This run uses the ASAP7 PDK with modified .lib files. The gates' delay, capacitance and power values were changed, so the results differ from those of the original ASAP7. The other PDK files (.lef, .gds, wire RC) are unchanged.

**config.mk**
```make
export PLATFORM = asap7
export DESIGN_NAME = switch_forwarding_engine_flat
export DESIGN_NICKNAME = d
export VERILOG_FILES = /design/src/rtl/switch_forwarding_engine_if.sv /design/src/rtl/switch_forwarding_engine.sv /design/src/flat_wrapper.sv
export SDC_FILE = /design/constraint.sdc
export NUM_CORES = 1
export LEC_CHECK = 0
export BUFFER_PORTS_ARGS = -buffer_cell BUFx2_ASAP7_75t_R
export CAP_MARGIN = 30
export CORE_ASPECT_RATIO = 2
export CORE_MARGIN = 1.2
export CORE_UTILIZATION = 40
export CORNER = TC
export CTS_CLUSTER_DIAMETER = 40
export CTS_CLUSTER_SIZE = 20
export DETAILED_ROUTE_END_ITERATION = 8
export GPL_TIMING_DRIVEN = 1
export MAX_ROUTING_LAYER = M5
export PLACE_DENSITY = 0.68
export SLEW_MARGIN = 15
export SYNTH_ARGS = -nofsm -noshare
export SYNTH_HDL_FRONTEND = slang
export SYNTH_SLANG_ARGS = --single-unit
export TC_NLDM_LIB_FILES = /design/modified/asap7sc7p5t_AO_RVT_TT_nldm_211120.lib /design/modified/asap7sc7p5t_INVBUF_RVT_TT_nldm_220122.lib /design/modified/asap7sc7p5t_OA_RVT_TT_nldm_211120.lib /design/modified/asap7sc7p5t_SIMPLE_RVT_TT_nldm_211120.lib /design/modified/asap7sc7p5t_SEQ_RVT_TT_nldm_220123.lib
```
**constraint.sdc**
```tcl
# times in ps, capacitances in fF
create_clock -name clock -period 675 [get_ports clock]
set_clock_uncertainty 5 [all_clocks]
set_input_delay 33.75 -clock clock [delete_from_list [all_inputs] [get_ports clock]]
set_output_delay 33.75 -clock clock [all_outputs]
set_load 1 [all_outputs]
```
**src/rtl/switch_forwarding_engine_if.sv**
```systemverilog
// Port-side and CAM-side signal bundle of the switch forwarding engine.
// The engine connects through the master modport; port wrappers and CAM see the slave view.
interface switch_forwarding_engine_if #(
    parameter int unsigned NUMBER_OF_PORTS = 4
);
    localparam int unsigned PW = (NUMBER_OF_PORTS > 1) ? $clog2(NUMBER_OF_PORTS) : 1;

    logic [NUMBER_OF_PORTS-1:0]      port_enable_mask;
    logic [NUMBER_OF_PORTS-1:0]      port_receive_data_valid;
    logic [NUMBER_OF_PORTS-1:0][8:0] port_receive_data;
    logic [NUMBER_OF_PORTS-1:0]      port_receive_data_ready;
    logic [8:0]                      port_transmit_data;
    logic [NUMBER_OF_PORTS-1:0]      port_transmit_data_valid;
    logic [47:0]                     cam_lookup_key;
    logic                            cam_lookup_valid;
    logic                            cam_match_valid;
    logic [PW-1:0]                   cam_match_index;
    logic                            cam_no_match;
    logic [47:0]                     cam_write_key;
    logic [PW-1:0]                   cam_write_index;
    logic                            cam_write_valid;

    modport master (
        input  port_enable_mask, port_receive_data_valid, port_receive_data,
        input  cam_match_valid, cam_match_index, cam_no_match,
        output port_receive_data_ready, port_transmit_data, port_transmit_data_valid,
        output cam_lookup_key, cam_lookup_valid, cam_write_key, cam_write_index, cam_write_valid
    );

    modport slave (
        output port_enable_mask, port_receive_data_valid, port_receive_data,
        output cam_match_valid, cam_match_index, cam_no_match,
        input  port_receive_data_ready, port_transmit_data, port_transmit_data_valid,
        input  cam_lookup_key, cam_lookup_valid, cam_write_key, cam_write_index, cam_write_valid
    );
endinterface

```
**src/rtl/switch_forwarding_engine.sv**
```systemverilog
// Round-robin frame forwarder: buffers the MAC header, looks up/learns via the CAM,
// then replays the header and streams the payload to the resolved egress port mask.
module switch_forwarding_engine #(
    parameter int unsigned NUMBER_OF_PORTS = 4,
    parameter int unsigned LOOKUP_TIMEOUT  = 15,
    parameter int unsigned COUNTER_WIDTH   = 32
) (
    input  logic                     clock,
    input  logic                     reset_n,
    switch_forwarding_engine_if.master bus,
    output logic [COUNTER_WIDTH-1:0] forwarded_count,
    output logic [COUNTER_WIDTH-1:0] flooded_count,
    output logic [COUNTER_WIDTH-1:0] dropped_count
);
    localparam int unsigned N  = NUMBER_OF_PORTS;
    localparam int unsigned PW = (N > 1) ? $clog2(N) : 1;
    localparam int unsigned TW = $clog2(LOOKUP_TIMEOUT + 1);
    localparam int unsigned CW = COUNTER_WIDTH;
    localparam logic [N-1:0] ONE = N'(1);

    typedef enum logic [2:0] {
        ST_IDLE, ST_HEADER, ST_LOOKUP, ST_LEARN, ST_REPLAY, ST_STREAM, ST_DRAIN
    } state_t;
    typedef enum logic [1:0] {CAT_FWD, CAT_FLD, CAT_DRP} cat_t;

    state_t           state_q, state_d;
    cat_t             cat_q, cat_d, route_cat, done_cat;
    logic [PW-1:0]    grant_q, grant_d, ptr_q, ptr_d, write_index_q, write_index_d;
    logic [3:0]       cnt_q, cnt_d;
    logic [11:0][7:0] hdr_q, hdr_d;
    logic             last_q, last_d;
    logic [N-1:0]     mask_q, mask_d, ready_q, ready_d, tx_valid_q, tx_valid_d;
    logic [TW-1:0]    timer_q, timer_d;
    logic [8:0]       tx_data_q, tx_data_d;
    logic             lookup_valid_q, lookup_valid_d, write_valid_q, write_valid_d;
    logic [47:0]      lookup_key_q, lookup_key_d, write_key_q, write_key_d;
    logic [CW-1:0]    fwd_q, fwd_d, fld_q, fld_d, drp_q, drp_d;

    logic [N-1:0] grant_oh, requests, route_mask;
    logic [8:0]   rx_byte;
    logic         rx_fire, found, start_egress, frame_done, resolved;
    int unsigned  cand;

    function automatic logic [CW-1:0] sat_inc(input logic [CW-1:0] v);
        return (v == {CW{1'b1}}) ? v : v + CW'(1);
    endfunction

    // Next-state, datapath and registered-output computation
    always_comb begin
        state_d        = state_q;
        cat_d          = cat_q;
        grant_d        = grant_q;
        ptr_d          = ptr_q;
        cnt_d          = cnt_q;
        hdr_d          = hdr_q;
        last_d         = last_q;
        mask_d         = mask_q;
        timer_d        = timer_q;
        tx_data_d      = '0;
        tx_valid_d     = '0;
        lookup_valid_d = 1'b0;
        lookup_key_d   = lookup_key_q;
        write_valid_d  = 1'b0;
        write_key_d    = write_key_q;
        write_index_d  = write_index_q;
        fwd_d          = fwd_q;
        fld_d          = fld_q;
        drp_d          = drp_q;
        route_mask     = '0;
        route_cat      = CAT_DRP;
        done_cat       = cat_q;
        found          = 1'b0;
        cand           = 0;
        start_egress   = 1'b0;
        frame_done     = 1'b0;
        resolved       = 1'b0;
        grant_oh       = ONE << grant_q;
        requests       = bus.port_receive_data_valid & bus.port_enable_mask;
        rx_byte        = bus.port_receive_data[grant_q];
        rx_fire        = bus.port_receive_data_valid[grant_q] & ready_q[grant_q];

        case (state_q)
            ST_IDLE: begin
                for (int unsigned i = 1; i <= N; i++) begin
                    cand = (32'(ptr_q) + i) % N;
                    if (!found && requests[PW'(cand)]) begin
                        found   = 1'b1;
                        grant_d = PW'(cand);
                    end
                end
                if (found) begin
                    ptr_d   = grant_d;
                    cnt_d   = '0;
                    state_d = ST_HEADER;
                end
            end
            ST_HEADER: begin
                if (rx_fire) begin
                    hdr_d[cnt_q] = rx_byte[7:0];
                    cnt_d        = cnt_q + 4'd1;
                    if (cnt_q == 4'd11) begin
                        last_d         = rx_byte[8];
                        timer_d        = '0;
                        lookup_valid_d = 1'b1;
                        lookup_key_d   = {hdr_q[0], hdr_q[1], hdr_q[2], hdr_q[3], hdr_q[4], hdr_q[5]};
                        state_d        = ST_LOOKUP;
                    end else if (rx_byte[8]) begin
                        frame_done = 1'b1;
                        done_cat   = CAT_DRP;
                        state_d    = ST_IDLE;
                    end
                end
            end
            ST_LOOKUP: begin
                timer_d  = timer_q + TW'(1);
                resolved = bus.cam_match_valid || bus.cam_no_match || (timer_q == TW'(LOOKUP_TIMEOUT));
                if (resolved) begin
                    // Group-addressed or unknown destinations flood; a hit never returns to its ingress
                    if (hdr_q[0][0] || !bus.cam_match_valid) begin
                        route_mask = bus.port_enable_mask & ~grant_oh;
                        route_cat  = CAT_FLD;
                    end else begin
                        route_mask = (ONE << bus.cam_match_index) & bus.port_enable_mask & ~grant_oh;
                        route_cat  = CAT_FWD;
                    end
                    mask_d = route_mask;
                    cat_d  = (route_mask == '0) ? CAT_DRP : route_cat;
                    if (!hdr_q[6][0]) begin
                        write_valid_d = 1'b1;
                        write_key_d   = {hdr_q[6], hdr_q[7], hdr_q[8], hdr_q[9], hdr_q[10], hdr_q[11]};
                        write_index_d = grant_q;
                        state_d       = ST_LEARN;
                    end else begin
                        start_egress = 1'b1;
                    end
                end
            end
            ST_LEARN: start_egress = 1'b1;
            ST_REPLAY: begin
                if (cnt_q == 4'd11) begin
                    frame_done = last_q;
                    state_d    = last_q ? ST_IDLE : ST_STREAM;
                end else begin
                    cnt_d      = cnt_q + 4'd1;
                    tx_data_d  = {last_q && (cnt_q == 4'd10), hdr_q[cnt_q + 4'd1]};
                    tx_valid_d = mask_q;
                end
            end
            ST_STREAM: begin
                if (rx_fire) begin
                    tx_data_d  = rx_byte;
                    tx_valid_d = mask_q;
                    if (rx_byte[8]) begin
                        frame_done = 1'b1;
                        state_d    = ST_IDLE;
                    end
                end
            end
            ST_DRAIN: begin
                if (rx_fire && rx_byte[8]) begin
                    frame_done = 1'b1;
                    state_d    = ST_IDLE;
                end
            end
            default: state_d = ST_IDLE;
        endcase

        // First header byte goes out on the cycle after the route is known
        if (start_egress) begin
            done_cat = cat_d;
            if (mask_d == '0) begin
                frame_done = last_q;
                state_d    = last_q ? ST_IDLE : ST_DRAIN;
            end else begin
                cnt_d      = '0;
                tx_data_d  = {1'b0, hdr_q[0]};
                tx_valid_d = mask_d;
                state_d    = ST_REPLAY;
            end
        end

        if (frame_done) begin
            case (done_cat)
                CAT_FWD: fwd_d = sat_inc(fwd_q);
                CAT_FLD: fld_d = sat_inc(fld_q);
                default: drp_d = sat_inc(drp_q);
            endcase
        end

        ready_d = '0;
        if (state_d == ST_HEADER || state_d == ST_STREAM || state_d == ST_DRAIN) begin
            ready_d = ONE << grant_d;
        end
    end

    always_ff @(posedge clock or negedge reset_n) begin
        if (!reset_n) begin
            state_q        <= ST_IDLE;
            cat_q          <= CAT_FWD;
            grant_q        <= '0;
            ptr_q          <= PW'(N - 1);
            cnt_q          <= '0;
            hdr_q          <= '0;
            last_q         <= 1'b0;
            mask_q         <= '0;
            timer_q        <= '0;
            ready_q        <= '0;
            tx_data_q      <= '0;
            tx_valid_q     <= '0;
            lookup_valid_q <= 1'b0;
            lookup_key_q   <= '0;
            write_valid_q  <= 1'b0;
            write_key_q    <= '0;
            write_index_q  <= '0;
            fwd_q          <= '0;
            fld_q          <= '0;
            drp_q          <= '0;
        end else begin
            state_q        <= state_d;
            cat_q          <= cat_d;
            grant_q        <= grant_d;
            ptr_q          <= ptr_d;
            cnt_q          <= cnt_d;
            hdr_q          <= hdr_d;
            last_q         <= last_d;
            mask_q         <= mask_d;
            timer_q        <= timer_d;
            ready_q        <= ready_d;
            tx_data_q      <= tx_data_d;
            tx_valid_q     <= tx_valid_d;
            lookup_valid_q <= lookup_valid_d;
            lookup_key_q   <= lookup_key_d;
            write_valid_q  <= write_valid_d;
            write_key_q    <= write_key_d;
            write_index_q  <= write_index_d;
            fwd_q          <= fwd_d;
            fld_q          <= fld_d;
            drp_q          <= drp_d;
        end
    end

    assign bus.port_receive_data_ready  = ready_q;
    assign bus.port_transmit_data       = tx_data_q;
    assign bus.port_transmit_data_valid = tx_valid_q;
    assign bus.cam_lookup_key           = lookup_key_q;
    assign bus.cam_lookup_valid         = lookup_valid_q;
    assign bus.cam_write_key            = write_key_q;
    assign bus.cam_write_index          = write_index_q;
    assign bus.cam_write_valid          = write_valid_q;
    assign forwarded_count              = fwd_q;
    assign flooded_count                = fld_q;
    assign dropped_count                = drp_q;
endmodule

```
**src/flat_wrapper.sv**
```systemverilog
// flat-port wrapper written by rule: the top's interface ports become plain ports
module switch_forwarding_engine_flat 
#(
    parameter int unsigned NUMBER_OF_PORTS = 4,
    parameter int unsigned LOOKUP_TIMEOUT  = 15,
    parameter int unsigned COUNTER_WIDTH   = 32
)
  (clock, reset_n, forwarded_count, flooded_count, dropped_count, bus_port_enable_mask, bus_port_receive_data_valid, bus_port_receive_data, bus_cam_match_valid, bus_cam_match_index, bus_cam_no_match, bus_port_receive_data_ready, bus_port_transmit_data, bus_port_transmit_data_valid, bus_cam_lookup_key, bus_cam_lookup_valid, bus_cam_write_key, bus_cam_write_index, bus_cam_write_valid);
  switch_forwarding_engine_if #(.NUMBER_OF_PORTS(NUMBER_OF_PORTS)) bus_i ();
  input  logic clock;
  input  logic reset_n;
  output logic [COUNTER_WIDTH-1:0] forwarded_count;
  output logic [COUNTER_WIDTH-1:0] flooded_count;
  output logic [COUNTER_WIDTH-1:0] dropped_count;
  input wire logic [$bits(bus_i.port_enable_mask)-1:0] bus_port_enable_mask;
  input wire logic [$bits(bus_i.port_receive_data_valid)-1:0] bus_port_receive_data_valid;
  input wire logic [$bits(bus_i.port_receive_data)-1:0] bus_port_receive_data;
  input wire logic [$bits(bus_i.cam_match_valid)-1:0] bus_cam_match_valid;
  input wire logic [$bits(bus_i.cam_match_index)-1:0] bus_cam_match_index;
  input wire logic [$bits(bus_i.cam_no_match)-1:0] bus_cam_no_match;
  output wire logic [$bits(bus_i.port_receive_data_ready)-1:0] bus_port_receive_data_ready;
  output wire logic [$bits(bus_i.port_transmit_data)-1:0] bus_port_transmit_data;
  output wire logic [$bits(bus_i.port_transmit_data_valid)-1:0] bus_port_transmit_data_valid;
  output wire logic [$bits(bus_i.cam_lookup_key)-1:0] bus_cam_lookup_key;
  output wire logic [$bits(bus_i.cam_lookup_valid)-1:0] bus_cam_lookup_valid;
  output wire logic [$bits(bus_i.cam_write_key)-1:0] bus_cam_write_key;
  output wire logic [$bits(bus_i.cam_write_index)-1:0] bus_cam_write_index;
  output wire logic [$bits(bus_i.cam_write_valid)-1:0] bus_cam_write_valid;
  assign bus_i.port_enable_mask = bus_port_enable_mask;
  assign bus_i.port_receive_data_valid = bus_port_receive_data_valid;
  assign bus_i.port_receive_data = bus_port_receive_data;
  assign bus_i.cam_match_valid = bus_cam_match_valid;
  assign bus_i.cam_match_index = bus_cam_match_index;
  assign bus_i.cam_no_match = bus_cam_no_match;
  assign bus_port_receive_data_ready = bus_i.port_receive_data_ready;
  assign bus_port_transmit_data = bus_i.port_transmit_data;
  assign bus_port_transmit_data_valid = bus_i.port_transmit_data_valid;
  assign bus_cam_lookup_key = bus_i.cam_lookup_key;
  assign bus_cam_lookup_valid = bus_i.cam_lookup_valid;
  assign bus_cam_write_key = bus_i.cam_write_key;
  assign bus_cam_write_index = bus_i.cam_write_index;
  assign bus_cam_write_valid = bus_i.cam_write_valid;
  switch_forwarding_engine #(.NUMBER_OF_PORTS(NUMBER_OF_PORTS), .LOOKUP_TIMEOUT(LOOKUP_TIMEOUT), .COUNTER_WIDTH(COUNTER_WIDTH)) u_core (.clock(clock), .reset_n(reset_n), .bus(bus_i), .forwarded_count(forwarded_count), .flooded_count(flooded_count), .dropped_count(dropped_count));
endmodule
```
**asap7_excerpts/config.mk**
```make
# From asap7/config.mk (excerpt)
# A value set with ?= is a default, which the design's own settings replace.
export DONT_USE_CELLS          = *x1p*_ASAP7* *xp*_ASAP7*
export DONT_USE_CELLS          += SDF* ICG*
export MIN_ROUTING_LAYER       ?= M2
export MIN_CLK_ROUTING_LAYER   ?= M4
export MAX_ROUTING_LAYER       ?= M7
```
**asap7_excerpts/tech.lef**
```lef
# From asap7/lef/asap7_tech_1x_201209.lef (excerpt)
LAYER M2
  TYPE ROUTING ;
  DIRECTION HORIZONTAL ;
  WIDTH 0.018 ;
  PITCH 0.045 0.036 ;
END M2
LAYER M3
  TYPE ROUTING ;
  DIRECTION VERTICAL ;
  PITCH 0.036 ;
  WIDTH 0.018 ;
END M3
LAYER M4
  TYPE ROUTING ;
  DIRECTION HORIZONTAL ;
  PITCH 0.048 ;
  WIDTH 0.024 ;
END M4
LAYER M5
  TYPE ROUTING ;
  DIRECTION VERTICAL ;
  PITCH 0.048 ;
  WIDTH 0.024 ;
END M5
LAYER M6
  TYPE ROUTING ;
  DIRECTION HORIZONTAL ;
  PITCH 0.064 ;
  WIDTH 0.032 ;
END M6
LAYER M7
  TYPE ROUTING ;
  DIRECTION VERTICAL ;
  PITCH 0.064 ;
  WIDTH 0.032 ;
  TYPE ROUTING ;
  DIRECTION VERTICAL ;
END M7
# From asap7/lef/asap7sc7p5t_28_R_1x_220121a.lef (excerpt)
SITE asap7sc7p5t
  CLASS CORE ;
  SIZE 0.054 BY 0.270 ;
END asap7sc7p5t
```
**asap7_excerpts/setRC.tcl**
```tcl
# From asap7/setRC.tcl (excerpt)
# Resistance in kohm and capacitance in fF, per um of wire. Final timing uses extracted values instead.
set_layer_rc -layer M2 -resistance 4.62311E-02 -capacitance 1.84542E-01
set_layer_rc -layer M3 -resistance 3.63251E-02 -capacitance 1.53955E-01
set_layer_rc -layer M4 -resistance 2.03083E-02 -capacitance 1.89434E-01
set_layer_rc -layer M5 -resistance 1.93005E-02 -capacitance 1.71593E-01
set_layer_rc -layer M6 -resistance 1.18619E-02 -capacitance 1.76146E-01
set_layer_rc -layer M7 -resistance 1.25311E-02 -capacitance 1.47030E-01
set_wire_rc -signal -resistance 3.23151E-02 -capacitance 1.73323E-01
set_wire_rc -clock -resistance 5.13971E-02 -capacitance 1.44549E-01
```
**asap7_excerpts/modified/cells.lib**
```liberty
/* modified .lib: these are not the original PDK's values */
/* An excerpt, not the whole library; the values are the modified ones that the flow read. Cells:
   for some kinds of gate, the type with the most instances after synthesis (run 1). Some cells of
   the worst setup path after synthesis (run 1) are included. Delay tables are given for some arcs
   of that path, cut to the rows and columns near its slews and loads. Where several tables fit an
   arc's edges, the slowest sets its delay; tables that set no delay on this path are left out. The
   other tables are samples, cut to their first index points. Units and nominal conditions, the same
   in each file, are given once. Everything else is left out. */
/* /design/modified/asap7sc7p5t_AO_RVT_TT_nldm_211120.lib (modified) */
library (asap7sc7p5t_AO_RVT_TT_nldm_211120) {
  delay_model : table_lookup;
  capacitive_load_unit (1,ff);
  leakage_power_unit : "1pW";
  time_unit : "1ps";
  voltage_unit : "1V";
  input_threshold_pct_fall : 50;
  input_threshold_pct_rise : 50;
  nom_voltage : 0.7;
  output_threshold_pct_fall : 50;
  output_threshold_pct_rise : 50;
  slew_lower_threshold_pct_fall : 10;
  slew_lower_threshold_pct_rise : 10;
  slew_upper_threshold_pct_fall : 90;
  slew_upper_threshold_pct_rise : 90;
  lu_table_template (delay_template_7x7_x1) {
    variable_1 : input_net_transition;
    variable_2 : total_output_net_capacitance;
  }
  cell (AO21x1_ASAP7_75t_R) {
    area : 0.08748;
    leakage_power () {
      value : 157.733;
    }
    pin (Y) {
      direction : output;
      function : "(A1 * A2) + (B)";
      max_capacitance : 46.08;
      timing () {
        related_pin : "A1";
        timing_sense : positive_unate;
        timing_type : combinational;
        cell_rise (delay_template_7x7_x1) {
          index_1 ("5, 10");
          index_2 ("0.72, 1.44, 2.88");
          values ( \
            "8.91911, 10.6697, 13.8507", \
            "9.51175, 11.2615, 14.4396" \
          );
        }
      }
    }
    pin (A1) {
      direction : input;
      capacitance : 0.544905;
      rise_capacitance : 0.544905;
      fall_capacitance : 0.536529;
    }
    pin (A2) {
      direction : input;
      capacitance : 0.55862;
      rise_capacitance : 0.55862;
      fall_capacitance : 0.558218;
    }
    pin (B) {
      direction : input;
      capacitance : 0.559322;
      rise_capacitance : 0.55322;
      fall_capacitance : 0.559322;
    }
  }
}
/* /design/modified/asap7sc7p5t_INVBUF_RVT_TT_nldm_220122.lib (modified) */
library (asap7sc7p5t_INVBUF_RVT_TT_nldm_211120) {
  lu_table_template (delay_template_7x7_x1) {
    variable_1 : input_net_transition;
    variable_2 : total_output_net_capacitance;
  }
  cell (BUFx2_ASAP7_75t_R) {
    area : 0.0729;
    leakage_power () {
      value : 197.818;
    }
    pin (Y) {
      direction : output;
      function : "A";
      max_capacitance : 92.16;
    }
    pin (A) {
      direction : input;
      capacitance : 0.726619;
      rise_capacitance : 0.726619;
      fall_capacitance : 0.726553;
    }
  }
  cell (BUFx6f_ASAP7_75t_R) {
    area : 0.1458;
    pin (Y) {
      direction : output;
      function : "A";
      max_capacitance : 184.32;
      timing () {
        related_pin : "A";
        timing_sense : positive_unate;
        timing_type : combinational;
        cell_fall (delay_template_7x7_x1) {
          index_1 ("10, 20, 40, 80");
          index_2 ("2.88, 5.76, 11.52, 23.04");
          values ( \
            "9.37347, 10.5662, 12.5629, 16.1253", \
            "11.268, 12.4438, 14.4408, 17.9947", \
            "14.4551, 15.6892, 17.7555, 21.3386", \
            "18.8566, 20.2, 22.3526, 26.0285" \
          );
        }
      }
    }
    pin (A) {
      direction : input;
      capacitance : 1.6359;
      rise_capacitance : 1.6343;
      fall_capacitance : 1.6359;
    }
  }
  cell (INVx1_ASAP7_75t_R) {
    area : 0.04374;
    leakage_power () {
      value : 78.7846;
    }
    pin (Y) {
      direction : output;
      function : "!A";
      max_capacitance : 46.08;
      timing () {
        related_pin : "A";
        timing_sense : negative_unate;
        timing_type : combinational;
        cell_rise (delay_template_7x7_x1) {
          index_1 ("5, 10, 20");
          index_2 ("0.72, 1.44");
          values ( \
            "4.62779, 6.59364", \
            "5.82857, 7.78265", \
            "7.76744, 10.23" \
          );
        }
      }
    }
    pin (A) {
      direction : input;
      capacitance : 0.8617;
      rise_capacitance : 0.8617;
      fall_capacitance : 0.861309;
    }
  }
}
/* /design/modified/asap7sc7p5t_OA_RVT_TT_nldm_211120.lib (modified) */
library (asap7sc7p5t_OA_RVT_TT_nldm_211120) {
  lu_table_template (delay_template_7x7_x1) {
    variable_1 : input_net_transition;
    variable_2 : total_output_net_capacitance;
  }
  power_lut_template (power_template_7x7_x1) {
    variable_1 : input_transition_time;
    variable_2 : total_output_net_capacitance;
  }
  cell (OA21x2_ASAP7_75t_R) {
    area : 0.10206;
    leakage_power () {
      value : 220.499;
    }
    pin (Y) {
      direction : output;
      function : "(A1 * B) + (A2 * B)";
      max_capacitance : 92.16;
      timing () {
        related_pin : "A1";
        timing_sense : positive_unate;
        timing_type : combinational;
        cell_rise (delay_template_7x7_x1) {
          index_1 ("5, 10, 20");
          index_2 ("1.44, 2.88, 5.76");
          values ( \
            "17.8797, 21.0058, 26.4317", \
            "19.1689, 22.2929, 27.712", \
            "21.9749, 25.0515, 30.4802" \
          );
        }
      }
      internal_power () {
        related_pin : "B";
        when : "(!A1 * A2)";
        rise_power (power_template_7x7_x1) {
          index_1 ("5, 10");
          index_2 ("1.44, 2.88, 5.76");
          values ( \
            "0.185363, 0.19432, 0.203408", \
            "0.181411, 0.190098, 0.199419" \
          );
        }
      }
    }
    pin (A1) {
      direction : input;
      capacitance : 0.665621;
      rise_capacitance : 0.656574;
      fall_capacitance : 0.665621;
    }
    pin (A2) {
      direction : input;
      capacitance : 0.701869;
      rise_capacitance : 0.700709;
      fall_capacitance : 0.701869;
    }
    pin (B) {
      direction : input;
      capacitance : 0.687185;
      rise_capacitance : 0.687185;
      fall_capacitance : 0.678133;
    }
  }
}
/* /design/modified/asap7sc7p5t_SIMPLE_RVT_TT_nldm_211120.lib (modified) */
library (asap7sc7p5t_SIMPLE_RVT_TT_nldm_211120) {
  lu_table_template (delay_template_7x7_x1) {
    variable_1 : input_net_transition;
    variable_2 : total_output_net_capacitance;
  }
  power_lut_template (power_template_7x7_x1) {
    variable_1 : input_transition_time;
    variable_2 : total_output_net_capacitance;
  }
  cell (AND2x2_ASAP7_75t_R) {
    area : 0.08748;
    leakage_power () {
      value : 179.743;
    }
    pin (Y) {
      direction : output;
      function : "(A * B)";
      max_capacitance : 92.16;
      timing () {
        related_pin : "A";
        timing_sense : positive_unate;
        timing_type : combinational;
        cell_rise (delay_template_7x7_x1) {
          index_1 ("5, 10, 20");
          index_2 ("1.44, 2.88");
          values ( \
            "13.5389, 16.0355", \
            "14.3828, 16.8719", \
            "15.9913, 18.4761" \
          );
        }
      }
    }
    pin (A) {
      direction : input;
      capacitance : 0.657323;
      rise_capacitance : 0.657323;
      fall_capacitance : 0.63934;
    }
    pin (B) {
      direction : input;
      capacitance : 0.715798;
      rise_capacitance : 0.715394;
      fall_capacitance : 0.715798;
    }
  }
  cell (NAND2x1_ASAP7_75t_R) {
    area : 0.08748;
    leakage_power () {
      value : 70.2513;
    }
    pin (Y) {
      direction : output;
      function : "(!A) + (!B)";
      max_capacitance : 46.08;
      timing () {
        related_pin : "A";
        timing_sense : negative_unate;
        timing_type : combinational;
        cell_rise (delay_template_7x7_x1) {
          index_1 ("5, 10");
          index_2 ("0.72, 1.44");
          values ( \
            "5.49986, 7.07089", \
            "6.40902, 8.03162" \
          );
        }
      }
      internal_power () {
        related_pin : "B";
        rise_power (power_template_7x7_x1) {
          index_1 ("5, 10");
          index_2 ("0.72, 1.44");
          values ( \
            "0.211346, 0.219753", \
            "0.203031, 0.209618" \
          );
        }
      }
    }
    pin (A) {
      direction : input;
      capacitance : 0.970379;
      rise_capacitance : 0.970379;
      fall_capacitance : 0.934892;
    }
    pin (B) {
      direction : input;
      capacitance : 0.970524;
      rise_capacitance : 0.969066;
      fall_capacitance : 0.970524;
    }
  }
  cell (NOR2x1_ASAP7_75t_R) {
    area : 0.08748;
    leakage_power () {
      value : 107.502;
    }
    pin (Y) {
      direction : output;
      function : "(!A * !B)";
      max_capacitance : 46.08;
      timing () {
        related_pin : "A";
        timing_sense : negative_unate;
        timing_type : combinational;
        cell_rise (delay_template_7x7_x1) {
          index_1 ("5, 10");
          index_2 ("0.72, 1.44, 2.88");
          values ( \
            "6.93212, 9.02769, 13.156", \
            "8.05518, 10.1673, 14.3171" \
          );
        }
      }
    }
    pin (A) {
      direction : input;
      capacitance : 1.05143;
      rise_capacitance : 1.01193;
      fall_capacitance : 1.05143;
    }
    pin (B) {
      direction : input;
      capacitance : 1.06804;
      rise_capacitance : 1.06804;
      fall_capacitance : 1.06545;
    }
  }
  cell (OR3x1_ASAP7_75t_R) {
    area : 0.08748;
    leakage_power () {
      value : 84.9564;
    }
    pin (Y) {
      direction : output;
      function : "(A) + (B) + (C)";
      max_capacitance : 46.08;
    }
    pin (A) {
      direction : input;
      capacitance : 0.816282;
      rise_capacitance : 0.816282;
      fall_capacitance : 0.813389;
    }
    pin (B) {
      direction : input;
      capacitance : 0.763226;
      rise_capacitance : 0.747605;
      fall_capacitance : 0.763226;
    }
    pin (C) {
      direction : input;
      capacitance : 0.76362;
      rise_capacitance : 0.746543;
      fall_capacitance : 0.76362;
    }
  }
  cell (OR4x1_ASAP7_75t_R) {
    area : 0.10206;
    pin (Y) {
      direction : output;
      function : "(A) + (B) + (C) + (D)";
      max_capacitance : 46.08;
      timing () {
        related_pin : "D";
        timing_sense : positive_unate;
        timing_type : combinational;
        cell_fall (delay_template_7x7_x1) {
          index_1 ("5, 10, 20, 40");
          index_2 ("1.44, 2.88, 5.76, 11.52");
          values ( \
            "39.115, 45.45, 56.0565, 74.9849", \
            "40.0731, 46.4071, 57.0173, 75.935", \
            "41.883, 48.2163, 58.8198, 77.7408", \
            "45.1473, 51.4485, 62.0487, 80.965" \
          );
        }
      }
    }
    pin (A) {
      direction : input;
      capacitance : 0.822721;
      rise_capacitance : 0.822721;
      fall_capacitance : 0.817647;
    }
    pin (B) {
      direction : input;
      capacitance : 0.76156;
      rise_capacitance : 0.746682;
      fall_capacitance : 0.76156;
    }
    pin (C) {
      direction : input;
      capacitance : 0.755932;
      rise_capacitance : 0.7411;
      fall_capacitance : 0.755932;
    }
    pin (D) {
      direction : input;
      capacitance : 0.78278;
      rise_capacitance : 0.765613;
      fall_capacitance : 0.78278;
    }
  }
  cell (TIEHIx1_ASAP7_75t_R) {
    area : 0.04374;
    leakage_power () {
      value : 0.63132;
    }
    pin (H) {
      direction : output;
      function : "1";
    }
  }
  cell (XNOR2x1_ASAP7_75t_R) {
    area : 0.17496;
    pin (Y) {
      direction : output;
      function : "(A * B) + (!A * !B)";
      max_capacitance : 46.08;
      timing () {
        related_pin : "B";
        timing_sense : negative_unate;
        timing_type : combinational;
        when : "!A";
        cell_rise (delay_template_7x7_x1) {
          index_1 ("10, 20, 40");
          index_2 ("0.72, 1.44, 2.88");
          values ( \
            "7.24676, 9.08983, 12.6789", \
            "8.80312, 10.7722, 14.3597", \
            "11.0537, 13.3924, 17.5314" \
          );
        }
      }
    }
    pin (A) {
      direction : input;
      capacitance : 1.58034;
      rise_capacitance : 1.54581;
      fall_capacitance : 1.58034;
    }
    pin (B) {
      direction : input;
      capacitance : 1.577;
      rise_capacitance : 1.56566;
      fall_capacitance : 1.577;
    }
  }
  cell (XNOR2x2_ASAP7_75t_R) {
    area : 0.16038;
    leakage_power () {
      value : 163.211;
    }
    pin (Y) {
      direction : output;
      function : "(A * B) + (!A * !B)";
      max_capacitance : 92.16;
    }
    pin (A) {
      direction : input;
      capacitance : 1.01156;
      rise_capacitance : 1.00713;
      fall_capacitance : 1.01156;
    }
    pin (B) {
      direction : input;
      capacitance : 0.977962;
      rise_capacitance : 0.977962;
      fall_capacitance : 0.869201;
    }
  }
}
/* /design/modified/asap7sc7p5t_SEQ_RVT_TT_nldm_220123.lib (modified) */
library (asap7sc7p5t_SEQ_RVT_TT_nldm_220123) {
  lu_table_template (delay_template_7x7) {
    variable_1 : input_net_transition;
    variable_2 : total_output_net_capacitance;
  }
  power_lut_template (passive_power_template_7x1) {
    variable_1 : input_transition_time;
  }
  cell (DFFASRHQNx1_ASAP7_75t_R) {
    area : 0.37908;
    leakage_power () {
      value : 346.266;
    }
    pin (QN) {
      direction : output;
      function : "IQN";
      max_capacitance : 46.08;
      timing () {
        related_pin : "CLK";
        timing_sense : non_unate;
        timing_type : rising_edge;
        cell_fall (delay_template_7x7) {
          index_1 ("5, 10, 20");
          index_2 ("1.44, 2.88, 5.76");
          values ( \
            "56.9703, 65.8718, 79.0324", \
            "58.6607, 67.5665, 80.727", \
            "61.9526, 70.8601, 84.0229" \
          );
        }
      }
    }
    pin (CLK) {
      direction : input;
      capacitance : 0.495302;
      rise_capacitance : 0.495302;
      fall_capacitance : 0.493373;
      internal_power () {
        when : "(!D * !RESETN * !SETN * !QN)";
        rise_power (passive_power_template_7x1) {
          index_1 ("5, 10, 20");
          values ( \
            "0.333767, 0.330135, 0.324035" \
          );
        }
      }
    }
    pin (D) {
      direction : input;
      capacitance : 0.600997;
      rise_capacitance : 0.600997;
      fall_capacitance : 0.597868;
    }
    pin (RESETN) {
      direction : input;
      capacitance : 0.791575;
      rise_capacitance : 0.791575;
      fall_capacitance : 0.788937;
    }
    pin (SETN) {
      direction : input;
      capacitance : 1.15501;
      rise_capacitance : 1.15265;
      fall_capacitance : 1.15501;
    }
    ff (IQN,IQNN) {
      clear : "!SETN";
      clocked_on : "CLK";
      next_state : "!D";
      preset : "!RESETN";
    }
  }
}
```
(results with the modified .lib)
# --- Word level (Yosys, flattened, before mapping) ---
# Cells that the tools add are included.
# Widths: inputs -> output; s select.
word_totals:
  register_bits: 330
  latchBits: 0
  ram_bits: 0
  romBits: 0
  in_bits: 50
  out_inout_bits: 213
  mem_count: 0
classes:
  n_addsub: 9
  multipliers: 0
  div_mod_pow: 0
  magnitude_cmp: 8
  n_eq_ne: 18
  shifts: 3
  muxes: 98
  bitwise_logic: 11
  reduce_logical: 29
op_table:
  columns: ["operator", "count"]
  rows:
  - ["$add 32x1->32 const B", 3]
  - ["$bwmux 96", 1]
  - ["$eq 32x32->1 const B", 3]
  - ["$mux 4", 17]
  - ["$mux 9", 5]
  - ["$mux 3", 13]
  - ["$bmux 8 s4", 1]
  - ["$demux 8 s4", 1]
  - ["$mux 1", 31]
  - ["$mux 2", 13]
  - ["$pmux 3 s7", 1]
  - ["$bmux 9 s2", 1]
  - ["$pmux 9 s2", 1]
  - ["$reduce_and 3->1", 6]
  - ["$and 4x4->4", 4]
  - ["$mux 8", 2]
  - ["$pmux 4 s2", 2]
  - ["$eq 3x3->1 const B", 5]
  - ["$lt 2x3->1 const B", 5]
  - ["$bmux 1 s2", 6]
  - ["$eq 4x4->1 const B", 3]
  - ["$pmux 4 s3", 1]
  - ["$shl 1x2->4 const A", 3]
  - ["$lt 4x5->1 const B", 2]
  - ["other kinds (22)", 46]

# --- Depth between registers and ports, before layout ---
# Gate-level depths: netlist (run 1).
logic_depth:
  ltp_word: 24
  ltp_mapped: 12

# --- Worst setup path before layout (run 1) ---
# Ideal clock, no wire load.
synth_timing:
  path_type: "register to register"
  from: "register u_core.drp_q[1], in the netlist u_core.dropped_count[1]"
  to: "register u_core.drp_q[29], in the netlist u_core.dropped_count[29]"
  arrival_ps: 411.9
  t_required_ps: 651.4
  setup_slack_ps: 239.6
  stages_incl_launch_ff: 9
  period_less_slack_ps: 435.4
  path_cell_list: "DFFASRHQNx1 OR4x2 OR5x2 OR3x2 OR4x1 OR4x1 BUFx6f OR4x1 XNOR2x1"
synth_via:
  elab_chain_cells: 3
  elab_cells_between_ends: 4
  classes_between: "add/sub (1); eq/ne (1); bitwise (1); reduce/logical (1)"
synth_lines:
  columns: ["element", "line", "text"]
  rows:
  - ["from (decl)", "switch_forwarding_engine.sv:37", "logic [CW-1:0] fwd_q, fwd_d, fld_q, fld_d, drp_q, drp_d;"]
  - ["from (signal assigned)", "switch_forwarding_engine.sv:238", "drp_q <= drp_d;"]
  - ["parallel branches: the longest is 3 deep, another holds $add 32x1->32", null, null]
# Several ways; the timed one is not identified.
# A chain may end at the register's enable or synchronous reset.

# --- Worst setup path after layout (run 1) ---
layout_timing:
  from: "register u_core.fld_q[1], in the netlist u_core.flooded_count[1]"
  to: "register u_core.fld_q[16], in the netlist u_core.flooded_count[16]"
layout_via:
  elab_chain_cells: 3
  elab_cells_between_ends: 4
  classes_between: "add/sub (1); eq/ne (1); bitwise (1); reduce/logical (1)"
layout_lines:
  columns: ["element", "line", "text"]
  rows:
  - ["from (decl)", "switch_forwarding_engine.sv:37", null]
  - ["from (signal assigned)", "switch_forwarding_engine.sv:237", "fld_q <= fld_d;"]
  - ["parallel branches: the longest is 3 deep, another holds $add 32x1->32", null, null]
# Several ways; the timed one is not identified.

# --- Cells and area after synthesis (run 1), for the excerpt's cell types ---
synth_cell_usage:
  columns: ["cell_type", "count", "total_area_um2"]
  rows:
  - ["DFFASRHQNx1", 330, 125.096]
  - ["INVx1", 297, 12.991]
  - ["NAND2x1", 261, 22.832]
  - ["OA21x2", 227, 23.168]
  - ["BUFx2", 90, 6.561]
  - ["OR3x1", 87, 7.611]
  - ["XNOR2x2", 70, 11.227]
  - ["AND2x2", 61, 5.336]
  - ["OR4x1", 58, 5.919]
  - ["AO21x1", 52, 4.549]
  - ["NOR2x1", 27, 2.362]
  - ["XNOR2x1", 3, 0.525]
  - ["BUFx6f", 1, 0.146]
  - ["TIEHIx1", 1, 0.044]
  - ["types not in the excerpt (26)", 206, 24.174]
  - ["all cells", 1771, 252.540]

# --- Cell delays on the worst setup path before layout (run 1) ---
# Ideal clock, no wire load.
synth_launch:
  path_type: "register to register"
  launch_clk_at_ps: 0.0
synth_path_arcs:
  columns: ["cell_type", "arc", "edge_in_out", "input_transition_ps", "load_fF", "cell_delay_ps", "out_arrival_ps"]
  rows:
  - ["DFFASRHQNx1", "CLK to QN", "rise to fall", 0.0, 4.81, 73.0, 73.0]
  - ["OR4x2", "A to Y", "fall to fall", 49.4, 4.18, 57.4, 130.4]
  - ["OR5x2", "E to Y", "fall to fall", 26.3, 5.22, 68.7, 199.1]
  - ["OR3x2", "B to Y", "fall to fall", 32.9, 3.62, 44.9, 244.0]
  - ["OR4x1", "D to Y", "fall to fall", 21.3, 3.32, 50.1, 294.1]
  - ["OR4x1", "C to Y", "fall to fall", 30.8, 3.90, 53.5, 347.6]
  - ["BUFx6f", "A to Y", "fall to fall", 34.0, 8.32, 15.6, 363.2]
  - ["OR4x1", "D to Y", "fall to fall", 7.9, 1.58, 40.3, 403.4]
  - ["XNOR2x1", "B to Y", "fall to rise", 19.7, 0.60, 8.4, 411.9]
synth_path_end:
  arrival_ps: 411.9
  t_required_ps: 651.4
  setup_slack_ps: 239.6

(results with the modified .lib)
==> results.cfg, run 1 <==
[place]
port_buffers = 261
place.gp.congestion = 0.613
dp_slack_ps = 162
dp_hpwl_um = 4540
placed_cell_area_um2 = 288

[finish]
num_antenna_cells = 0
drive_above_1_share = 0.328
nNetsFinal = 2359
stdcell_area_um2 = 296
area_growth_pct = 17.4
post-route-util = 0.473

[logic_synthesis]
synthArstFlopShare = 1.00
synth_top_area_cell = DFFASRHQNx1
syn_area_um2 = 253
yosysMostFrequentCell = DFFASRHQNx1
synth-xor-area-share = 0.0478
synth_top_area_frac = 0.495
synth.avg_cell_area_um2 = 0.143
synth_compound_area_frac = 0.172
postSynthCellCount = 1771
synth_cell_types = 40
synthAdderAreaFrac = 0
synth_commonest_cells = 330 x DFFASRHQNx1, 297 x INVx1, 261 x NAND2x1
yosysWarnings = 1
synth-simple-area-share = 0.206
synth_area_leaders = DFFASRHQNx1 50%, OA21x2 9.2%, NAND2x1 9.0%
synth_comb_area_leader = simple AND/OR/NAND/NOR gates
ys_seq_elements = 330
ys_seq_area_frac = 0.495
synthFlopType = DFFASRHQNx1

[setup_path]
cp.arrival_ps = 553
cp.required_ps = 702
worstPathBufferInverterCount = 1
path_delay_family = simple AND/OR/NAND/NOR gates
cp-end-kind = flop
cp_common_cell = OR4x1
cpPeakStageDelay_ps = 92
crit_path_top_delay_cell = OR5x1
worstPathCellList = OR4x1, OR4x1, OR5x1, OR4x1, NOR2x1, OR4x1, BUFx3, OR5x1, XNOR2x2
worstPathMaxFanout = 33
startpoint_type = flop
worst-setup-path-type = reg2reg

[pwr]
cellLeakagePower_nw = 272
p_per_area_mw_per_mm2 = 8690
vdd_ir_drop_max_v = 0.00332

[timing]
slew_headroom = 0.195
post-route-min-period_ps = 525
drv_slew = 0
rsz0062_at_grt = no
setup_tns_ps = 0
hold_viol_final = 0
fin_crit_sh = 0.778
fin_ws_ps = 150
setup_viol = 0
max_freq_ghz = 1.90
worst_slew_pin_slew_ps = 258

[drt]
dr.first_iter.drc_count = 379
drc = 0
wirelength_um = 6050
wl_per_cell_um = 2.35
route.vias.total = 17600
vias_per_cell = 6.84
ant_nets = 0
dr.pass1.iters = 4

[cts]
cts.sinks = 330
clkLatencyLatePin_ps = 52
cts_tree = built
cts_buffer_depth = 3
cts_inserted_buffers = 20
htreeDepth = 1
path_clk_slew_ps = 10
cts-root-buf = BUFx8
post_cts_resized = 0

[die]
die_area_um2 = 765
rows = 131
core_area_um2 = 626
start_util = 0.403
io_pins = 263
die_y_um = 37.9
die_w_um = 20.2

[grt]
busiest_layer = M3
grt_pass1_wl_um = 9130
track_usage = 0.122
grt_overflow = 0
grt.m3_usage = 0.220
use_m2 = 0.186
grt_pass1_vias = 16400
grt_util_m4 = 0.0224
grt_max_degree = 140

[job]
timing.max_cap.violations = 0

[outcome]
status = completed

[hold_path]
hold_path_class = in2async
[what timing repair did]
action,in CTS,in global routing
hold endpoints to repair,68,27
endpoints found under the setup margin,0,0
hold buffers,3,2
setup buffers,0,0
[tightest hold or removal path, cell delays in order]
cell and delay [ps]:
BUFx2 7, BUFx2 8, BUFx2 8, BUFx2 8, BUFx5 13
[where the power goes]
group	internal, mW	switching, mW	leakage [nW]
clock network	0.326	0.215	14.6
registers	0.835	0.146	63.9
logic	0.534	0.523	193
[registers in the layout, indices dropped and copies added, names as in the netlist]
register and count:
u_core.ptr_q 2, u_core.bus.port_receive_data_ready 4, u_core.mask_q 4, u_core.bus.cam_lookup_key 48
u_core.hdr_q 96, u_core.cat_q 2, u_core.cnt_q 4, u_core.last_q 1
u_core.flooded_count 32, u_core.bus.cam_write_key 47, u_core.dropped_count 32, u_core.bus.cam_lookup_valid 1
u_core.state_q 3, u_core.grant_q 2, u_core.forwarded_count 32, u_core.bus.cam_write_valid 1
u_core.bus.port_transmit_data_valid 4, u_core.timer_q 4, u_core.bus.port_transmit_data 9, u_core.bus.cam_write_index 2
[cell type report]
| class | count | area (um2) |
|---|---|---|
| clock buffer | 21 | 6.30 |
| clock inverter | 1 | 0.117 |
| fill | 3132 | 330 |
| inverter | 297 | 13.0 |
| multi-input combinational | 1050 | 108 |
| sequential | 330 | 125 |
| tap | 262 | 7.64 |
| tie | 331 | 14.5 |
| timing repair buffer | 279 | 22.2 |
[through the flow]
step	power [mW]	cells	hold WS [ps]
finish	2.58	2571	3.79
global route	2.65	2571	2.47
CTS	2.58	2565	2.62
detailed placement	2.04	2540	39.2
global placement	2.03	2540	36.5
floorplan	1.81	2100	2.62
[kinds of logic after synthesis]
kind of cell,after synthesis
and+or+nand+nor,571
AOI/OAI and AO/OA,404
buffers and inverters,389
DFF,330
xor gates and xnor gates,75
other,2
[final timing paths]
kind,startpoint,to,slack [ps],depth (start not counted)
max,u_core.flooded_count[1],u_core.flooded_count[16],150,9
min in group clock,bus_cam_match_valid,u_core.cat_q[0],20,5
min,reset_n,u_core.bus.cam_write_key[47],4,5
max in group asynchronous,reset_n,u_core.dropped_count[26],500,8
max reg2reg,u_core.flooded_count[1],u_core.flooded_count[16],150,9
min reg2reg,u_core.flooded_count[23],u_core.flooded_count[23],53,1
[routing by layer]
layer  vias to the layer above  wire (um)
M1                        6493          -
M4                         138        511
M6                           0          0
M3                         984       3390
M5                           0        191
M7                           -          0
M2                        9960       1960
[layout by cell type, fill, tap and decap left out, types with 18 or more instances in the layout]
cell type,instances
NAND2x1,261
AND2x2,61
DFFASRHQNx1,330
XNOR2x2,70
INVx1,296
OR4x1,58
BUFx16f,18
OR3x1,87
TIEHIx1,330
OA21x2,227
AO21x1,52
AND3x1,20
BUFx2,265
OA211x2,56
OAI21x1,27
OR2x2,21
NOR2x1,27
Power figures use the tool's default switching activity.
==> run 2: changes to the inputs <==
clock period = 510 ps   (was 675 ps; I/O delays follow)
(results with the modified .lib)
==> run 2 against run 1 <==
Against the previous run:
- first-iteration DRC count rose by 8.4%
- global-route usage rose by 0.18 points
- critical path type unchanged
- power is 33% higher
==> results.cfg, run 2 (synthesized netlist as in run 1, its figures left out) <==
[cts]
cts.sinks = 330
post_cts_resized = 0
path_clk_slew_ps = 11
cts_tree = built
cts_inserted_buffers = 20
cts_buffer_depth = 3
cts-root-buf = BUFx8
htreeDepth = 1
clkLatencyLatePin_ps = 52

[setup_path]
cpPeakStageDelay_ps = 79
crit_path_top_delay_cell = DFFASRHQNx1
worstPathMaxFanout = 33
worst-setup-path-type = reg2reg
cp_common_cell = OR4x1
cp-end-kind = flop
worstPathCellList = OR4x1, OR4x1, OR5x1, OR4x1, NOR2x1, OR4x1, BUFx3, OR5x1, XNOR2x2
r2r_setup_slack_ps = 28
r2r_cells = 9
startpoint_type = flop
cp.arrival_ps = 511
cp.required_ps = 539
reg2reg_from = u_core.flooded_count[1]
worst_r2r_endpoint = u_core.flooded_count[16]
path_delay_family = simple AND/OR/NAND/NOR gates
worstPathBufferInverterCount = 1

[timing]
drv_slew = 0
worst_slew_pin_slew_ps = 286
hold_viol_final = 0
rsz0062_at_grt = no
setup_tns_ps = 0
setup_viol = 0
fin_crit_sh = 0.945
slew_headroom = 0.107
max_freq_ghz = 2.08
post-route-min-period_ps = 482

[outcome]
status = completed

[drt]
drc = 0
dr.pass1.iters = 4
dr.first_iter.drc_count = 411
ant_nets = 0
wl_per_cell_um = 2.38
route.vias.total = 17600
wirelength_um = 6130
vias_per_cell = 6.81

[pwr]
vdd_ir_drop_max_v = 0.00497
cellLeakagePower_nw = 272
power_mw = 3.42
p_per_area_mw_per_mm2 = 11500

[die]
core_area_um2 = 626
io_pins = 263
die_y_um = 37.9
start_util = 0.403
die_area_um2 = 765
die_w_um = 20.2
rows = 131

[place]
place.gp.congestion = 0.639
dp_hpwl_um = 4610
port_buffers = 261
placed_cell_area_um2 = 289

[grt]
grt_pass1_vias = 16500
grt_max_degree = 125
grt_overflow = 0
track_usage = 0.124
grt_pass1_wl_um = 9220

[hold_path]
hold_path_class = in2async

[finish]
regMostFlops = u_core.hdr_q
area_growth_pct = 17.4
largest_reg_flops = 96
nNetsFinal = 2367
stdcell_area_um2 = 296
post-route-util = 0.473
drive_above_1_share = 0.330
num_antenna_cells = 0
layout_common_cells = 330 x DFFASRHQNx1, 330 x TIEHIx1, 296 x INVx1

[job]
timing.max_cap.violations = 0
-- run 2: changes by cell type in the layout (fill, tap and decap cells not counted) --
cell | before | now
BUFx24 | 4 | 2
BUFx2 | 265 | 266
BUFx3 | 6 | 15
-- run 2: area by class of cell --
class	instances	area, um2
clock inverters	1	0.117
well taps	262	7.64
fillers	3154	330
flip-flops and latches	330	125
clock buffers	21	6.30
tie cells	331	14.5
repair buffers	287	22.2
inverters	297	13.0
multi-input cells	1050	108
-- run 2: worst register-to-register path: stages, from the launching register on --
cell and delay, ps:
DFFASRHQNx1 79, OR4x1 61, OR4x1 58, OR5x1 56, OR4x1 70, NOR2x1 16
OR4x1 19, BUFx3 21, OR5x1 66, XNOR2x2 15
-- run 2: worst max-delay path by stage --
stage / cells after the start / slack, ps / from / endpoint
after floorplan: 8 / 75 / u_core.dropped_count[1] / u_core.dropped_count[29]
after global placement: 9 / 49 / u_core.flooded_count[1] / u_core.flooded_count[16]
after detailed placement: 9 / 44 / u_core.flooded_count[1] / u_core.flooded_count[16]
after CTS: 9 / 42 / u_core.flooded_count[1] / u_core.flooded_count[16]
after global routing: 9 / 29 / u_core.flooded_count[1] / u_core.flooded_count[16]
final: 9 / 28 / u_core.flooded_count[1] / u_core.flooded_count[16]
-- run 2: per-stage QoR --
stage | setup WS [ps] | hold slack [ps] | cells
floorplan | 74.6 | -5.63 | 2100
global placement | 48.7 | 30.8 | 2549
detailed placement | 43.9 | 31.3 | 2550
CTS | 42.3 | 4.40 | 2578
global route | 28.8 | 8.82 | 2579
finish | 28.2 | 12.4 | 2579
-- run 2: metal layers --
layer	wire length, um	global-route usage	vias to the layer above
M4	515	0.0218	167
M2	1950	0.184	9853
M7	0	-	-
M3	3420	0.224	1043
M5	250	0.0271	0
M6	0	-	0
M1	-	-	6511
-- run 2: repair_timing --
item,in CTS,in global routing
setup buffers,0,0
endpoints found under the hold margin,103,0
hold buffers,6,0
-- run 2: where the power goes --
part	total, mW	leakage (nW)	switching (mW)	internal [mW]
clock	0.717	14.6	0.286	0.431
sequential	1.29	63.9	0.187	1.10
combinational	1.41	193	0.706	0.707
total	3.42	272	1.18	2.24
==> run 3: changes to the inputs <==
HOLD_SLACK_MARGIN = 5.0   (was unset)
PLACE_DENSITY = 0.61   (was 0.68)
(results with the modified .lib)
==> run 3 against run 2 <==
Against the previous run:
- combinational power barely moved
- flip-flop and latch count did not move
- hold slack got worse by 5.6 ps
- utilization barely moved
- sequential power barely moved
- critical path depth fell by 1
- non-clock buffer count rose by 2
- cell count barely moved
- clock power barely moved
- die area did not move
- setup slack improved by 19 ps
- final area barely moved
==> results.cfg, run 3 (synthesized netlist as in run 1, its figures left out) <==
[setup_path]
reg2reg_from = u_core.dropped_count[1]
worst_r2r_endpoint = u_core.dropped_count[30]
cp.arrival_ps = 490
r2r_setup_slack_ps = 47
cp.required_ps = 537
worstPathMaxFanout = 13
startpoint_type = flop
worst-setup-path-type = reg2reg
r2r_cells = 8
cp-end-kind = flop

[cts]
cts_tree = built
cts_buffer_depth = 3
cts_inserted_buffers = 20
post_cts_resized = 0
htreeDepth = 1
cts.sinks = 330
cts-root-buf = BUFx8
path_clk_slew_ps = 14
cts_setup_buffers = 0
clkLatencyLatePin_ps = 54
hold_buffers = 4

[place]
dp_hpwl_um = 4630
place.gp.congestion = 0.622
port_buffers = 261

[drt]
dr_wl_m4_um = 475
route.vias.total = 17700
vias_per_cell = 6.86
wl_m2_um = 2090
drc = 0
wirelength_um = 6210
dr_wl_m3_um = 3430
dr.pass1.iters = 4
dr.first_iter.drc_count = 381
ant_nets = 0
wl_per_cell_um = 2.41

[die]
io_pins = 263
die_y_um = 37.9
die_w_um = 20.2
start_util = 0.403
core_area_um2 = 626
die_area_um2 = 765
rows = 131

[timing]
setup_viol = 0
setup_tns_ps = 0
rsz0062_at_grt = no
fin_crit_sh = 0.908
max_freq_ghz = 2.16
drv_slew = 0
slew_headroom = 0.387
worst_slew_pin_slew_ps = 196
hold_viol_final = 0
post-route-min-period_ps = 463

[outcome]
status = completed

[finish]
layout_common_cells = 330 x DFFASRHQNx1, 330 x TIEHIx1, 296 x INVx1
nNetsFinal = 2369
largest_reg_flops = 96
regMostFlops = u_core.hdr_q
num_antenna_cells = 0
drive_above_1_share = 0.331
post-route-util = 0.473
area_growth_pct = 17.3

[pwr]
cellLeakagePower_nw = 271
vdd_ir_drop_max_v = 0.00441
p_per_area_mw_per_mm2 = 11600

[grt]
grt_max_degree = 116
grt_overflow = 0
track_usage = 0.125
grt_pass1_vias = 16400
grt_pass1_wl_um = 9320

[hold_path]
hold_path_class = in2async

[job]
timing.max_cap.violations = 0
[run 3: changes by cell type in the layout (fill, tap and decap cells not counted)]
cell,change
BUFx10,-1
BUFx16f,+1
BUFx2,-1
BUFx24,-2
BUFx3,+1
BUFx6f,+4
[run 3: how the worst max path moves through the flow]
stage / to / startpoint / slack, ps / cells past startpoint
final: u_core.dropped_count[30] / u_core.dropped_count[1] / 47 / 8
after CTS: u_core.forwarded_count[8] / u_core.forwarded_count[1] / 48 / 9
after global routing: u_core.dropped_count[30] / u_core.dropped_count[1] / 39 / 8
after detailed placement: u_core.forwarded_count[2] / u_core.forwarded_count[1] / 53 / 9
after global placement: u_core.forwarded_count[2] / u_core.forwarded_count[1] / 62 / 9
after floorplan: u_core.dropped_count[29] / u_core.dropped_count[1] / 75 / 8
[run 3: routing by layer]
layer | up-vias | global-route usage | share of wire
M5 | 0 | 0.0227 | 0.033
M6 | 0 | - | 0
M1 | 6513 | - | -
M3 | 949 | 0.223 | 0.55
M2 | 10100 | 0.193 | 0.34
M7 | - | - | 0
M4 | 143 | 0.0223 | 0.077
[run 3: through the flow]
step / worst slack (ps) / hold slack (ps) / area, um2 / instances / power [mW]
after floorplan: 74.6 / -5.63 / 267 / 2100 / 2.40
after global placement: 61.8 / 21.4 / 289 / 2553 / 2.71
after detailed placement: 53.5 / 19.6 / 289 / 2553 / 2.72
after CTS: 48.2 / 5.24 / 296 / 2579 / 3.44
after global routing: 38.9 / 5.92 / 296 / 2581 / 3.53
final: 47.0 / 6.75 / 296 / 2581 / 3.43
[run 3: critical path, cell delays in order, from the launching register on]
cell	delay [ps]
DFFASRHQNx1	79
OR4x2	61
OR5x2	72
OR3x2	47
OR4x1	52
OR4x1	41
BUFx3	17
OR5x1	52
XNOR2x1	10
[run 3: area by class of cell]
type	instances	area (um2)
tap	262	7.64
sequential	330	125
multi-input combinational	1050	108
timing repair buffer	289	22.0
tie	331	14.5
inverter	297	13.0
fill	3293	330
clock inverter	1	0.117
clock buffer	21	6.30
[run 3: report_power, final]
part	switching, mW	leakage [nW]	internal [mW]
clock network	0.288	14.6	0.431
registers	0.182	63.9	1.10
logic	0.710	193	0.709
total	1.18	271	2.24
